===== src/rtl/wb_arbiter.sv =====
// Writeback arbiter: two 2-entry request FIFOs (ALU, LSU) merged round-robin
// into a single registered register-file write port with a pending scoreboard.
module wb_arbiter #(
  parameter int XLEN = 32
) (
  input  logic            clk,
  input  logic            rst,
  input  logic            alu_valid,
  output logic            alu_ready,
  input  logic [4:0]      alu_rd,
  input  logic [XLEN-1:0] alu_data,
  input  logic            lsu_valid,
  output logic            lsu_ready,
  input  logic [4:0]      lsu_rd,
  input  logic [XLEN-1:0] lsu_data,
  output logic            rf_wen,
  output logic [4:0]      rf_rd,
  output logic [XLEN-1:0] rf_wdata,
  output logic [31:0]     pending
);

  typedef enum logic {
    GRANT_ALU = 1'b0,
    GRANT_LSU = 1'b1
  } grant_t;

  // Index 0 is the ALU requester, index 1 the LSU requester.
  logic [1:0]      in_valid;
  logic [4:0]      in_rd   [2];
  logic [XLEN-1:0] in_data [2];

  logic [4:0]      q_rd    [2][2];
  logic [XLEN-1:0] q_data  [2][2];
  logic [1:0]      cnt     [2];
  logic [1:0]      rptr;
  logic [1:0]      wptr;

  logic [1:0]      rdy;
  logic [1:0]      nonempty;
  logic [1:0]      push;
  logic [1:0]      pop;

  grant_t          last_grant;
  grant_t          next_grant;
  logic            sel;
  logic [4:0]      head_rd;
  logic [XLEN-1:0] head_data;

  always_comb begin
    in_valid   = {lsu_valid, alu_valid};
    in_rd[0]   = alu_rd;
    in_rd[1]   = lsu_rd;
    in_data[0] = alu_data;
    in_data[1] = lsu_data;
  end

  // Ready is derived from occupancy only, so valid never reaches ready.
  always_comb begin
    rdy      = '0;
    nonempty = '0;
    push     = '0;
    for (int unsigned i = 0; i < 2; i++) begin
      rdy[i]      = (cnt[i] != 2'd2);
      nonempty[i] = (cnt[i] != 2'd0);
      push[i]     = in_valid[i] && rdy[i];
    end
  end

  assign alu_ready = rdy[0];
  assign lsu_ready = rdy[1];

  always_comb begin
    pop        = '0;
    next_grant = last_grant;
    if (nonempty[0] && nonempty[1]) begin
      if (last_grant == GRANT_LSU) begin
        pop[0]     = 1'b1;
        next_grant = GRANT_ALU;
      end else begin
        pop[1]     = 1'b1;
        next_grant = GRANT_LSU;
      end
    end else if (nonempty[0]) begin
      pop[0]     = 1'b1;
      next_grant = GRANT_ALU;
    end else if (nonempty[1]) begin
      pop[1]     = 1'b1;
      next_grant = GRANT_LSU;
    end
  end

  always_comb begin
    sel       = pop[1];
    head_rd   = q_rd[sel][rptr[sel]];
    head_data = q_data[sel][rptr[sel]];
  end

  // Storage needs no reset: occupancy alone decides which slots are live.
  always_ff @(posedge clk) begin
    for (int unsigned i = 0; i < 2; i++) begin
      if (push[i]) begin
        q_rd[i][wptr[i]]   <= in_rd[i];
        q_data[i][wptr[i]] <= in_data[i];
      end
    end
  end

  always_ff @(posedge clk or posedge rst) begin
    if (rst) begin
      cnt        <= '{default: '0};
      rptr       <= '0;
      wptr       <= '0;
      last_grant <= GRANT_LSU;
      rf_wen     <= 1'b0;
      rf_rd      <= '0;
      rf_wdata   <= '0;
    end else begin
      for (int unsigned i = 0; i < 2; i++) begin
        if (push[i]) wptr[i] <= ~wptr[i];
        if (pop[i])  rptr[i] <= ~rptr[i];
        cnt[i] <= cnt[i] + 2'(push[i]) - 2'(pop[i]);
      end
      last_grant <= next_grant;
      rf_wen     <= (|pop) && (head_rd != 5'd0);
      if (|pop) begin
        rf_rd    <= head_rd;
        rf_wdata <= head_data;
      end
    end
  end

  always_comb begin
    pending = '0;
    for (int unsigned i = 0; i < 2; i++) begin
      for (int unsigned e = 0; e < 2; e++) begin
        if ((cnt[i] == 2'd2) || ((cnt[i] == 2'd1) && (rptr[i] == 1'(e))))
          pending[q_rd[i][e]] = 1'b1;
      end
    end
    if (rf_wen) pending[rf_rd] = 1'b1;
    pending[0] = 1'b0;
  end

endmodule


===== config.mk =====
export PLATFORM = asap7
export DESIGN_NAME = wb_arbiter
export DESIGN_NICKNAME = d
export VERILOG_FILES = /design/src/rtl/wb_arbiter.sv
export SDC_FILE = /design/constraint.sdc
export NUM_CORES = 1
export LEC_CHECK = 0
export ABC_AREA = 1
export BUFFER_PORTS_ARGS = -buffer_cell BUFx2_ASAP7_75t_R
export CAP_MARGIN = 10
export CORE_ASPECT_RATIO = 1.25
export CORE_MARGIN = 1
export CORE_UTILIZATION = 35
export CORNER = BC
export DETAILED_ROUTE_END_ITERATION = 6
export PLACE_DENSITY = 0.54
export SYNTH_ARGS = -nofsm -noshare
export SYNTH_HDL_FRONTEND = slang
export SYNTH_SLANG_ARGS = --single-unit

===== constraint.sdc =====
# times in ps, capacitances in fF
create_clock -name clk -period 260 [get_ports clk]
set_input_delay 13 -clock clk [delete_from_list [all_inputs] [get_ports clk]]
set_output_delay 13 -clock clk [all_outputs]
set_load 1 [all_outputs]

==> results of run 1 <==
-- flip-flops by register name (all words and copies together) (netlist names) --
name	cells
wptr	2
rf_wen	1
cnt	4
rf_wdata	32
rf_rd	5
rptr	2
q_rd	20
last_grant	1
q_data	128
-- kinds of logic after synthesis --
| family | after synthesis |
|---|---|
| other | 2 |
| buffers and inverters | 177 |
| and+or+nand+nor | 468 |
| xor gates and xnor gates | 10 |
| AOI/OAI and AO/OA | 387 |
| DFF | 195 |
-- per-layer routing --
| layer | up-vias | wire, um | track usage, % |
|---|---|---|---|
| M1 | 5079 | - | - |
| M2 | 6851 | 1590 | 20.1 |
| M3 | 537 | 2120 | 20.3 |
| M4 | 109 | 275 | 2.00 |
| M5 | 0 | 118 | 2.47 |
| M6 | 0 | 0 | 0 |
| M7 | - | 0 | 0 |
-- cell usage in the layout (no fill, tap or decap), types with 36 or more instances in the layout --
cell and n:
TIEHIx1 47, OR3x1 36, AO21x1 194, BUFx3 71
BUFx2 443, NOR2x1 239, INVx1 77, NAND2x1 94
OAI21x1 126, DFFHQNx1 146, DFFASRHQNx1 47
-- through the flow --
stage	utilization (%)	hold slack [ps]	setup WS (ps)	setup TNS, ps
6_report	46.5	2.80	3.09	0
5_1_grt	46.5	0.731	-6.58	-97.7
4_1_cts	46.0	0.0326	0.236	0
3_5_place_dp	38.5	29.8	22.3	0
3_3_place_gp	38.5	29.6	24.5	0
2_1_floorplan	-	16.6	50.5	0
-- power groups by stage --
stage          Clock (W)  Combinational, W  Sequential [W]
2_1_floorplan          0           0.00423         0.00267
3_3_place_gp           0           0.00472         0.00277
3_5_place_dp           0           0.00474         0.00276
4_1_cts          0.00129           0.00522         0.00273
5_1_grt          0.00133           0.00557         0.00276
6_report         0.00128           0.00530         0.00273
-- final timing paths --
check	cells after the start	endpoint
max	8	pending[7]
min	4	wptr[1]$_DFFE_PP0P_
max reg2reg	10	rf_wdata[30]$_DFFE_PP0P_
min reg2reg	1	last_grant$_DFFE_PP1P_
max in group asynchronous	5	rf_rd[0]$_DFFE_PP0P_
min in group asynchronous	4	cnt[1]$_DFF_PP0_
-- timing repair --
item,CTS,global route
gates cloned,1,0
hold buffers,319,2
endpoints found under the hold margin,180,2
pin swaps,11,41
gates resized for setup,33,36
endpoints found under the setup margin,31,31
setup buffers,15,14
-- cell type report --
| cell class | instances | area, sq um |
|---|---|---|
| clock inverters | 5 | 0.365 |
| multi-input cells | 866 | 85.1 |
| inverters | 92 | 4.33 |
| well taps | 174 | 5.07 |
| repair buffers | 529 | 41.1 |
| tie cells | 48 | 2.10 |
| clock buffers | 27 | 7.36 |
| flip-flops and latches | 195 | 61.0 |
| fillers | 2375 | 238 |
-- worst max-delay path, cell delays in order (launching register included) --
cell	delay, ps
DFFASRHQNx1	48
BUFx3	19
NAND2x2	11
OA21x2	20
OR3x2	33
INVx4	14
AOI22x1	10
NAND2x1	12
BUFx3	14
-- synthesized netlist by cell type (2+ instances only) --
cell type / number / area share (%)
DFFASRHQNx1: 47 / 11
XOR2x2: 9 / 0.92
AND3x1: 46 / 2.6
NAND2x2: 3 / 0.28
BUFx2: 51 / 2.4
OR3x1: 42 / 2.3
INVx1: 86 / 2.4
BUFx6f: 17 / 1.6
OA21x2: 19 / 1.2
AND5x1: 7 / 0.52
NAND2x1: 95 / 5.3
AO32x1: 2 / 0.15
AND4x1: 3 / 0.19
OA22x2: 7 / 0.65
BUFx3: 10 / 0.56
DFFHQNx1: 148 / 27
AND2x2: 23 / 1.3
BUFx4f: 6 / 0.45
INVx2: 5 / 0.19
AOI22x1: 13 / 1.2
OR4x1: 4 / 0.26
AOI21x1: 15 / 1.1
AO21x1: 195 / 11
OAI21x1: 125 / 9.3
AOI221x1: 10 / 1.3
NOR2x1: 241 / 13
==> results.json, run 1 <==
{
  "ios": 150,
  "insertion_delay_ps": 61,
  "synth-xor-area-share_pct": 1.02,
  "wl_um": 4110,
  "synthSimpleGateAreaFrac_pct": 26.5,
  "r2r_setup_slack_ps": 10,
  "dp_hpwl_um": 2830,
  "syn_area_per_cell_sq_um": 0.127,
  "die-area_sq_um": 538,
  "cts.sinks": 195,
  "leakagePower_nw": 121,
  "drc": 0,
  "r2r-start": "cnt[0]$_DFF_PP0_",
  "p_switching_w": 0.00385,
  "critPathCaptureType": "primary output",
  "share_comb_of_total_power_pct": 57.0,
  "path_max_fanout": 6,
  "synth_ff_type": "DFFHQNx1",
  "num_antenna_cells": 0,
  "postPlaceCellArea_sq_um": 171,
  "drv_cap": 0,
  "start_kind": "register",
  "ys_ff_latch": 195,
  "critPathArrivalTime_ps": 244,
  "dieWidth_um": 20.9,
  "status": "complete, no violations",
  "startpoint": "cnt[0]$_DFF_PP0_",
  "num_rows": 87,
  "pwr-share-clk_pct": 13.7,
  "hold_viol": 0,
  "cp_data_required_time_ps": 247,
  "setup_viol": 0,
  "cts_max_level": 4,
  "wl_per_cell_um": 2.12,
  "holdCritPathClass": "input port to register",
  "synth_comb_area_leader": "simple AND/OR/NAND/NOR gates",
  "slew_viol_final": 0,
  "synth_adder_area_share_pct": 0,
  "netlist_instances": 1239,
  "cts_tree": "done",
  "drt_iter0_drc": 166,
  "tightest_slew_ps": 141,
  "ctsRootBufferMaster": "BUFx8",
  "power_density_nw_per_um2": 45100,
  "grt_pass1_wl_um": 6340,
  "yosysWarnings": 1,
  "dpl.cell_count": 1553,
  "clk_path_buf_depth": 2,
  "period_minus_slack_ps": 257,
  "vias_per_cell": 6.50,
  "period_share_pct": 98.8,
  "swShare_pct": 41.4,
  "synth_compound_area_share_pct": 25.9,
  "syn_area_sq_um": 157,
  "min_from": "lsu_valid",
  "ys_seq_area_share_pct": 38.8,
  "grt.overflow.total": 0,
  "vdd_drop_max_uv": 11800,
  "worstSetupPathType": "register to primary output",
  "grt_usage_pct": 9.30,
  "total_power_w": 0.00931,
  "drt-pass1-iter-count": 4,
  "fin_nets": 1827,
  "path_clk_slew_ps": 11,
  "coreArea_sq_um": 444,
  "initial_utilization_pct": 35.4,
  "synthToLayoutAreaGrowth_pct": 31.4,
  "grt_pass1_vias": 12100,
  "gp_congestion": 0.598,
  "drive_above_1_share_pct": 37.9,
  "max-slew-margin-rel_pct": 55.9,
  "grt_max_degree": 74,
  "p_int_w": 0.00545,
  "portBuffers": 148,
  "finalClockSkew_ps": 5.21,
  "max_freq_mhz": 3890,
  "final_antenna_net_count": 0,
  "stdcell_count": 1936,
  "ys_types": 36,
  "postLayoutCellArea_sq_um": 206,
  "async_flop_share_pct": 24.1,
  "vias": 12600,
  "cts_buffers": 17,
  "rsz0062_at_grt": "true",
  "die_h_um": 25.7,
  "p_seq_share_pct": 29.3
}
Note: power is estimated with default switching activity, not from simulation.
==> run 2: changes to the inputs <==
==> config.mk (replaced) <==
export PLATFORM = asap7
export DESIGN_NAME = wb_arbiter
export DESIGN_NICKNAME = d
export VERILOG_FILES = /design/src/rtl/wb_arbiter.sv
export SDC_FILE = /design/constraint.sdc
export NUM_CORES = 1
export LEC_CHECK = 0
export BUFFER_PORTS_ARGS = -buffer_cell BUFx2_ASAP7_75t_R
export CAP_MARGIN = 20
export CORE_ASPECT_RATIO = 1.25
export CORE_MARGIN = 1
export CORE_UTILIZATION = 35
export CORNER = BC
export DETAILED_ROUTE_END_ITERATION = 6
export PLACE_DENSITY = 0.55
export SYNTH_ARGS = -nofsm -noshare
export SYNTH_HDL_FRONTEND = slang
export SYNTH_SLANG_ARGS = --single-unit
==> run 2 against run 1 <==
- the run now ends with setup timing unresolved
- critical path depth fell by 1
- clock power barely moved
- routed wire length down 6.8%
- worst hold slack worse by 0.57 ps
==> results.json, run 2 <==
{
  "insertion_delay_ps": 61,
  "tightest_slew_ps": 110,
  "vias_per_cell": 6.55,
  "grt_max_degree": 66,
  "max-slew-margin-rel_pct": 65.5,
  "grt_pass1_wl_um": 5840,
  "syn_area_per_cell_sq_um": 0.127,
  "cts_max_level": 4,
  "vias": 12100,
  "finalClockSkew_ps": 6.14,
  "power_density_nw_per_um2": 41600,
  "synthTopCellsByCount": "206 x AO21x1, 198 x NOR2x1, 148 x DFFHQNx1, 97 x INVx1, 59 x BUFx2",
  "path_max_fanout": 8,
  "grt_pass1_vias": 11400,
  "wl_um": 3830,
  "async_flop_share_pct": 24.1,
  "fin_nets": 1753,
  "setup_viol": 16,
  "max_freq_mhz": 3680,
  "total_power_w": 0.00817,
  "drive_above_1_share_pct": 44.5,
  "critPathArrivalTime_ps": 259,
  "final_antenna_net_count": 0,
  "die_h_um": 24.8,
  "final_common_cell": "BUFx2",
  "dieWidth_um": 20.3,
  "synth_ff_type": "DFFHQNx1",
  "drc": 0,
  "leakagePower_nw": 115,
  "crit_path_cell_trace": "BUFx3, AND3x2, OA211x2, AO32x1, AO21x1, AO221x1, BUFx2",
  "cts_buffers": 17,
  "dpl.cell_count": 1462,
  "ios": 150,
  "grt.overflow.total": 0,
  "cts.sinks": 195,
  "ctsRootBufferMaster": "BUFx8",
  "fin_util_pct": 47.6,
  "synthTopCellsByArea": "DFFHQNx1 30%, AO21x1 12%, DFFASRHQNx1 12%",
  "drt-pass1-iter-count": 4,
  "gp_congestion": 0.621,
  "critPathCaptureType": "primary output",
  "hold_slack_ps": 2.22,
  "initial_utilization_pct": 35.3,
  "num_antenna_cells": 0,
  "vdd_drop_max_uv": 10500,
  "portBuffers": 148,
  "period_minus_slack_ps": 272,
  "netlist_instances": 1149,
  "ys_types": 36,
  "dp_hpwl_um": 2670,
  "drv_cap": 0,
  "dp_slack_ps": 26.7,
  "wl_per_cell_um": 2.06,
  "rsz0062_at_grt": "true",
  "yosys.area.top_type": "DFFHQNx1",
  "num_rows": 84,
  "cpPeakStageDelay_ps": 51,
  "ys_ff_latch": 195,
  "die-area_sq_um": 503,
  "cts_tree": "done",
  "start_kind": "register",
  "crit_buf_inv": 2,
  "largest_register_ffs": 128,
  "synthToLayoutAreaGrowth_pct": 34.7,
  "cp_data_required_time_ps": 247,
  "period_share_pct": 105,
  "holdCritPathClass": "input port to register",
  "ys_seq_area_share_pct": 41.8,
  "final_cell_mix": "481 x BUFx2, 204 x AO21x1, 194 x NOR2x1",
  "status": "finished, violations left",
  "synth_top_area_share_pct": 29.6,
  "failed_checks": "setup timing",
  "fin_ws_ps": -11.9,
  "stdcell_count": 1856,
  "cpLargestDelayFamily": "compound AO/OA/AOI/OAI gates",
  "path_clk_slew_ps": 12,
  "drt_iter0_drc": 283,
  "syn_area_sq_um": 146,
  "yosysWarnings": 1,
  "coreArea_sq_um": 413,
  "synth.most_common_cell": "AO21x1",
  "slew_viol_final": 0,
  "clk_path_buf_depth": 2,
  "hold_viol": 0,
  "n_fill_cell": 2255,
  "worstSetupPathType": "register to primary output",
  "grt_usage_pct": 9.18,
  "cp_slowest_cell": "DFFASRHQNx1"
}
==> run 2: cell count changes in the layout (fill, tap and decap cells not counted), moves of 33 or more <==
cell	delta
OR2x2	+33
NOR2x1	-45
OA211x2	+35
NAND2x1	-56
BUFx2	+38
OAI21x1	-125
==> run 2: what timing repair did <==
action | 4_1_cts | 5_1_grt
pin swaps | 10 | 12
setup endpoints to repair | 31 | 30
hold buffers | 303 | 37
setup buffers | 16 | 6
hold endpoints to repair | 164 | 22
resized for setup | 22 | 9
==> run 2: report_power, final <==
part / leakage (nW) / switching, W / internal, W
Clock: 7.42 / 0.000506 / 0.000755
Combinational: 78.8 / 0.00200 / 0.00219
Sequential: 28.5 / 0.000535 / 0.00218
Total: 115 / 0.00305 / 0.00513
==> run 2: cell type report <==
cell class	count	area (sq um)	area share, %
repair buffers	537	40.8	20.8
inverters	101	4.59	2.34
tie cells	48	2.10	1.07
multi-input cells	775	75.0	38.2
clock inverters	11	1.49	0.757
well taps	168	4.90	2.49
flip-flops and latches	195	61.0	31.0
clock buffers	21	6.53	3.33
==> run 2: cell families (layout without fill, tap and decap cells) <==
logic type                count (synthesis)  count (layout)  share of synthesized area (%)
buffers and inverters                   177             670                           7.25
other                                     2              48                         0.0600
DFF                                     195             195                           41.8
AOI/OAI and AO/OA                       378             378                           26.5
and+or+nand+nor                         392             392                           23.8
xor gates and xnor gates                  5               5                          0.550
==> run 2: tightest hold or removal path, delay by kind of cell <==
family                 cells  cell delay (ps)
buffers and inverters      4               47
AOI/OAI and AO/OA          1               14
==> run 2: path summary, 6_finish.rpt <==
path                            slack (ps)                        to                     start  cells past startpoint
worst max register to register          24  rf_wdata[24]$_DFFE_PP0P_          cnt[3]$_DFF_PP0_                      6
worst min-delay path                     2   q_data[1][60]$_DFFE_PP_              lsu_data[28]                      5
max in group asynchronous              196      rf_rd[1]$_DFFE_PP0P_                       rst                      7
worst max-delay path                   -12               pending[31]          cnt[3]$_DFF_PP0_                      7
min in group asynchronous                6  rf_wdata[13]$_DFFE_PP0P_                       rst                      6
worst min register to register          39  rf_wdata[31]$_DFFE_PP0P_  rf_wdata[31]$_DFFE_PP0P_                      1
==> run 2: routing by layer <==
layer | routed length (um) | part of all wire [%] | track usage (%)
M2 | 1380 | 36 | 18.7
M3 | 2020 | 53 | 20.4
M4 | 289 | 7.5 | 2.27
M5 | 133 | 3.5 | 2.79
M6 | 0 | 0 | 0
M7 | 8 | 0.21 | 0.156
==> run 2: per-stage QoR <==
step / instance area [sq um] / TNS, ps
after floorplan: 148 / 0
after global placement: 161 / 0
after detailed placement: 161 / 0
after CTS: 193 / -99.9
after global routing: 196 / -242
final: 196 / -93.9
==> run 3: changes to the inputs <==
--- a/config.mk
+++ b/config.mk
@@ -13,6 +13,7 @@
 export CORNER = BC
 export DETAILED_ROUTE_END_ITERATION = 6
 export PLACE_DENSITY = 0.55
+export SETUP_SLACK_MARGIN = 50.0
 export SYNTH_ARGS = -nofsm -noshare
 export SYNTH_HDL_FRONTEND = slang
 export SYNTH_SLANG_ARGS = --single-unit
==> run 3 against run 2 <==
- the run still ends with setup timing unresolved
- die area stayed put
- register-to-register slack improved by 2 ps
- clock-buffer cell count is the same
- setup slack about the same
- sequential power barely moved
- sequential cell count unchanged
- combinational power grew 13%
- via count up 1.8%
- utilization rose by 2.1 points
- clock skew hardly changed
- clock power barely moved
- highest routed layer unchanged
==> results.json, run 3 (synthesis gave the netlist of run 2 again) <==
{
  "setup_viol": 18,
  "cts_max_level": 4,
  "dp_hpwl_um": 2670,
  "finalClockSkew_ps": 6.09,
  "start_kind": "register",
  "path_clk_slew_ps": 11,
  "insertion_delay_ps": 61,
  "rsz0062_at_grt": "true",
  "num_antenna_cells": 0,
  "hold_viol": 0,
  "portBuffers": 148,
  "critPathCaptureType": "primary output",
  "grt.overflow.total": 0,
  "grt_pass1_wl_um": 5990,
  "final_cell_mix": "454 x BUFx2, 203 x AO21x1, 185 x NOR2x1",
  "critPathArrivalTime_ps": 259,
  "die-area_sq_um": 503,
  "path_max_fanout": 8,
  "p_switching_w": 0.00324,
  "pwr-share-clk_pct": 14.5,
  "worstSetupPathType": "register to primary output",
  "dieWidth_um": 20.3,
  "status": "finished, violations left",
  "grt_max_degree": 66,
  "coreArea_sq_um": 413,
  "cts_tree": "done",
  "cts.sinks": 195,
  "period_share_pct": 105,
  "clk_path_buf_depth": 2,
  "ios": 150,
  "power_density_nw_per_um2": 42600,
  "wl_um": 4010,
  "failed_checks": "setup timing",
  "vias_per_cell": 6.57,
  "swShare_pct": 37.1,
  "dpl.cell_count": 1462,
  "holdCritPathClass": "input port to register",
  "p_seq_share_pct": 31.2,
  "gp_congestion": 0.621,
  "grt_pass1_vias": 11600,
  "stdcell_count": 1883,
  "drc": 0,
  "grt_usage_pct": 9.43,
  "max_freq_mhz": 3680,
  "initial_utilization_pct": 35.3,
  "max-slew-margin-rel_pct": 64.0,
  "final_antenna_net_count": 0,
  "register_area_sq_um": 61.0,
  "leakagePower_nw": 125,
  "cts_buffers": 17,
  "ctsRootBufferMaster": "BUFx8",
  "cp_data_required_time_ps": 247,
  "drv_cap": 0,
  "largest_register_ffs": 128,
  "drive_above_1_share_pct": 46.9,
  "share_comb_of_total_power_pct": 54.4,
  "fin_ws_ps": -11.9,
  "die_h_um": 24.8,
  "fin_nets": 1780,
  "drt-pass1-iter-count": 4,
  "wl_per_cell_um": 2.13,
  "n_fill_cell": 2227,
  "period_minus_slack_ps": 272,
  "hold_slack_ps": 0.786,
  "num_rows": 84,
  "synthToLayoutAreaGrowth_pct": 40.6,
  "tightest_slew_ps": 115,
  "slew_viol_final": 0,
  "final_common_cell": "BUFx2",
  "multi_input_area_sq_um": 77.7,
  "vdd_drop_max_uv": 11400,
  "vias": 12400,
  "p_int_w": 0.00550,
  "drt_iter0_drc": 310
}
-- run 3: cell types whose count changed in the layout (fill, tap and decap cells not counted), moves of 5 or more --
| cell | previous run | this run |
|---|---|---|
| NOR2x1 | 194 | 185 |
| AND3x2 | 10 | 5 |
| BUFx2 | 481 | 454 |
| BUFx6f | 14 | 26 |
| NAND2x2 | 1 | 17 |
| NAND2x1 | 38 | 23 |
| BUFx3 | 42 | 61 |
| AND3x4 | 3 | 8 |
| NOR2x2 | 4 | 13 |
| BUFx12f | 0 | 12 |
-- run 3: through the flow --
step | instance area (sq um) | setup TNS [ps] | total power [W] | setup WS [ps] | util (%)
floorplan | 148 | 0 | 0.00587 | 56.5 | -
global placement | 161 | 0 | 0.00647 | 27.3 | 38.9
detailed placement | 161 | 0 | 0.00649 | 26.7 | 38.9
CTS | 198 | -97.8 | 0.00846 | -10.2 | 48.0
global route | 205 | -268 | 0.00903 | -18.3 | 49.7
finish | 205 | -110 | 0.00874 | -11.9 | 49.7
-- run 3: power groups by stage --
stage,registers (W),logic (W),clock network (W)
2_1_floorplan,0.00261,0.00326,0
3_3_place_gp,0.00274,0.00373,0
3_5_place_dp,0.00275,0.00374,0
4_1_cts,0.00271,0.00447,0.00128
5_1_grt,0.00276,0.00496,0.00131
6_report,0.00272,0.00475,0.00126
-- run 3: path summary, 6_finish.rpt --
path                       depth (start not counted)                     start  slack, ps                  endpoint
max in group asynchronous                          7                       rst        195          cnt[1]$_DFF_PP0_
max reg2reg                                       10          cnt[3]$_DFF_PP0_         26          rf_wen$_DFF_PP0_
min                                                5                 alu_valid        0.8          cnt[2]$_DFF_PP0_
min in group asynchronous                          6                       rst          6  rf_wdata[13]$_DFFE_PP0P_
max                                                9          cnt[3]$_DFF_PP0_        -12               pending[26]
min reg2reg                                        1  rf_wdata[31]$_DFFE_PP0P_         40  rf_wdata[31]$_DFFE_PP0P_
-- run 3: layout make-up --
class / instances / area share, %
multi-input combinational: 779 / 37.9
sequential: 195 / 29.7
timing repair buffer: 560 / 22.8
clock buffer: 21 / 3.18
tap: 168 / 2.39
inverter: 101 / 2.24
tie: 48 / 1.02
clock inverter: 11 / 0.725
-- run 3: routing by layer --
| layer | GRT usage (%) | up-vias | wire [um] |
|---|---|---|---|
| M5 | 2.67 | 6 | 125 |
| M6 | 0 | 4 | 0 |
| M7 | 0.156 | - | 8 |
| M1 | - | 4964 | - |
| M2 | 19.4 | 6620 | 1450 |
| M4 | 2.34 | 124 | 320 |
| M3 | 21.0 | 645 | 2110 |
-- run 3: what timing repair did --
item | in CTS | in global routing
endpoints found under the hold margin | 164 | 11
setup endpoints to repair | 78 | 119
hold buffers | 308 | 10
gates resized for setup | 85 | 56
pin swaps | 34 | 31
gates cloned | 9 | 6
setup buffers | 33 | 23
-- run 3: critical path, cell delays in order (launching register included) --
cell and delay (ps):
DFFASRHQNx1 51, INVx4 9, AND2x4 19, INVx6 7, AOI211x1 15, BUFx6f 19, AO32x1 23, AO21x1 16
AO221x2 25, BUFx3 13
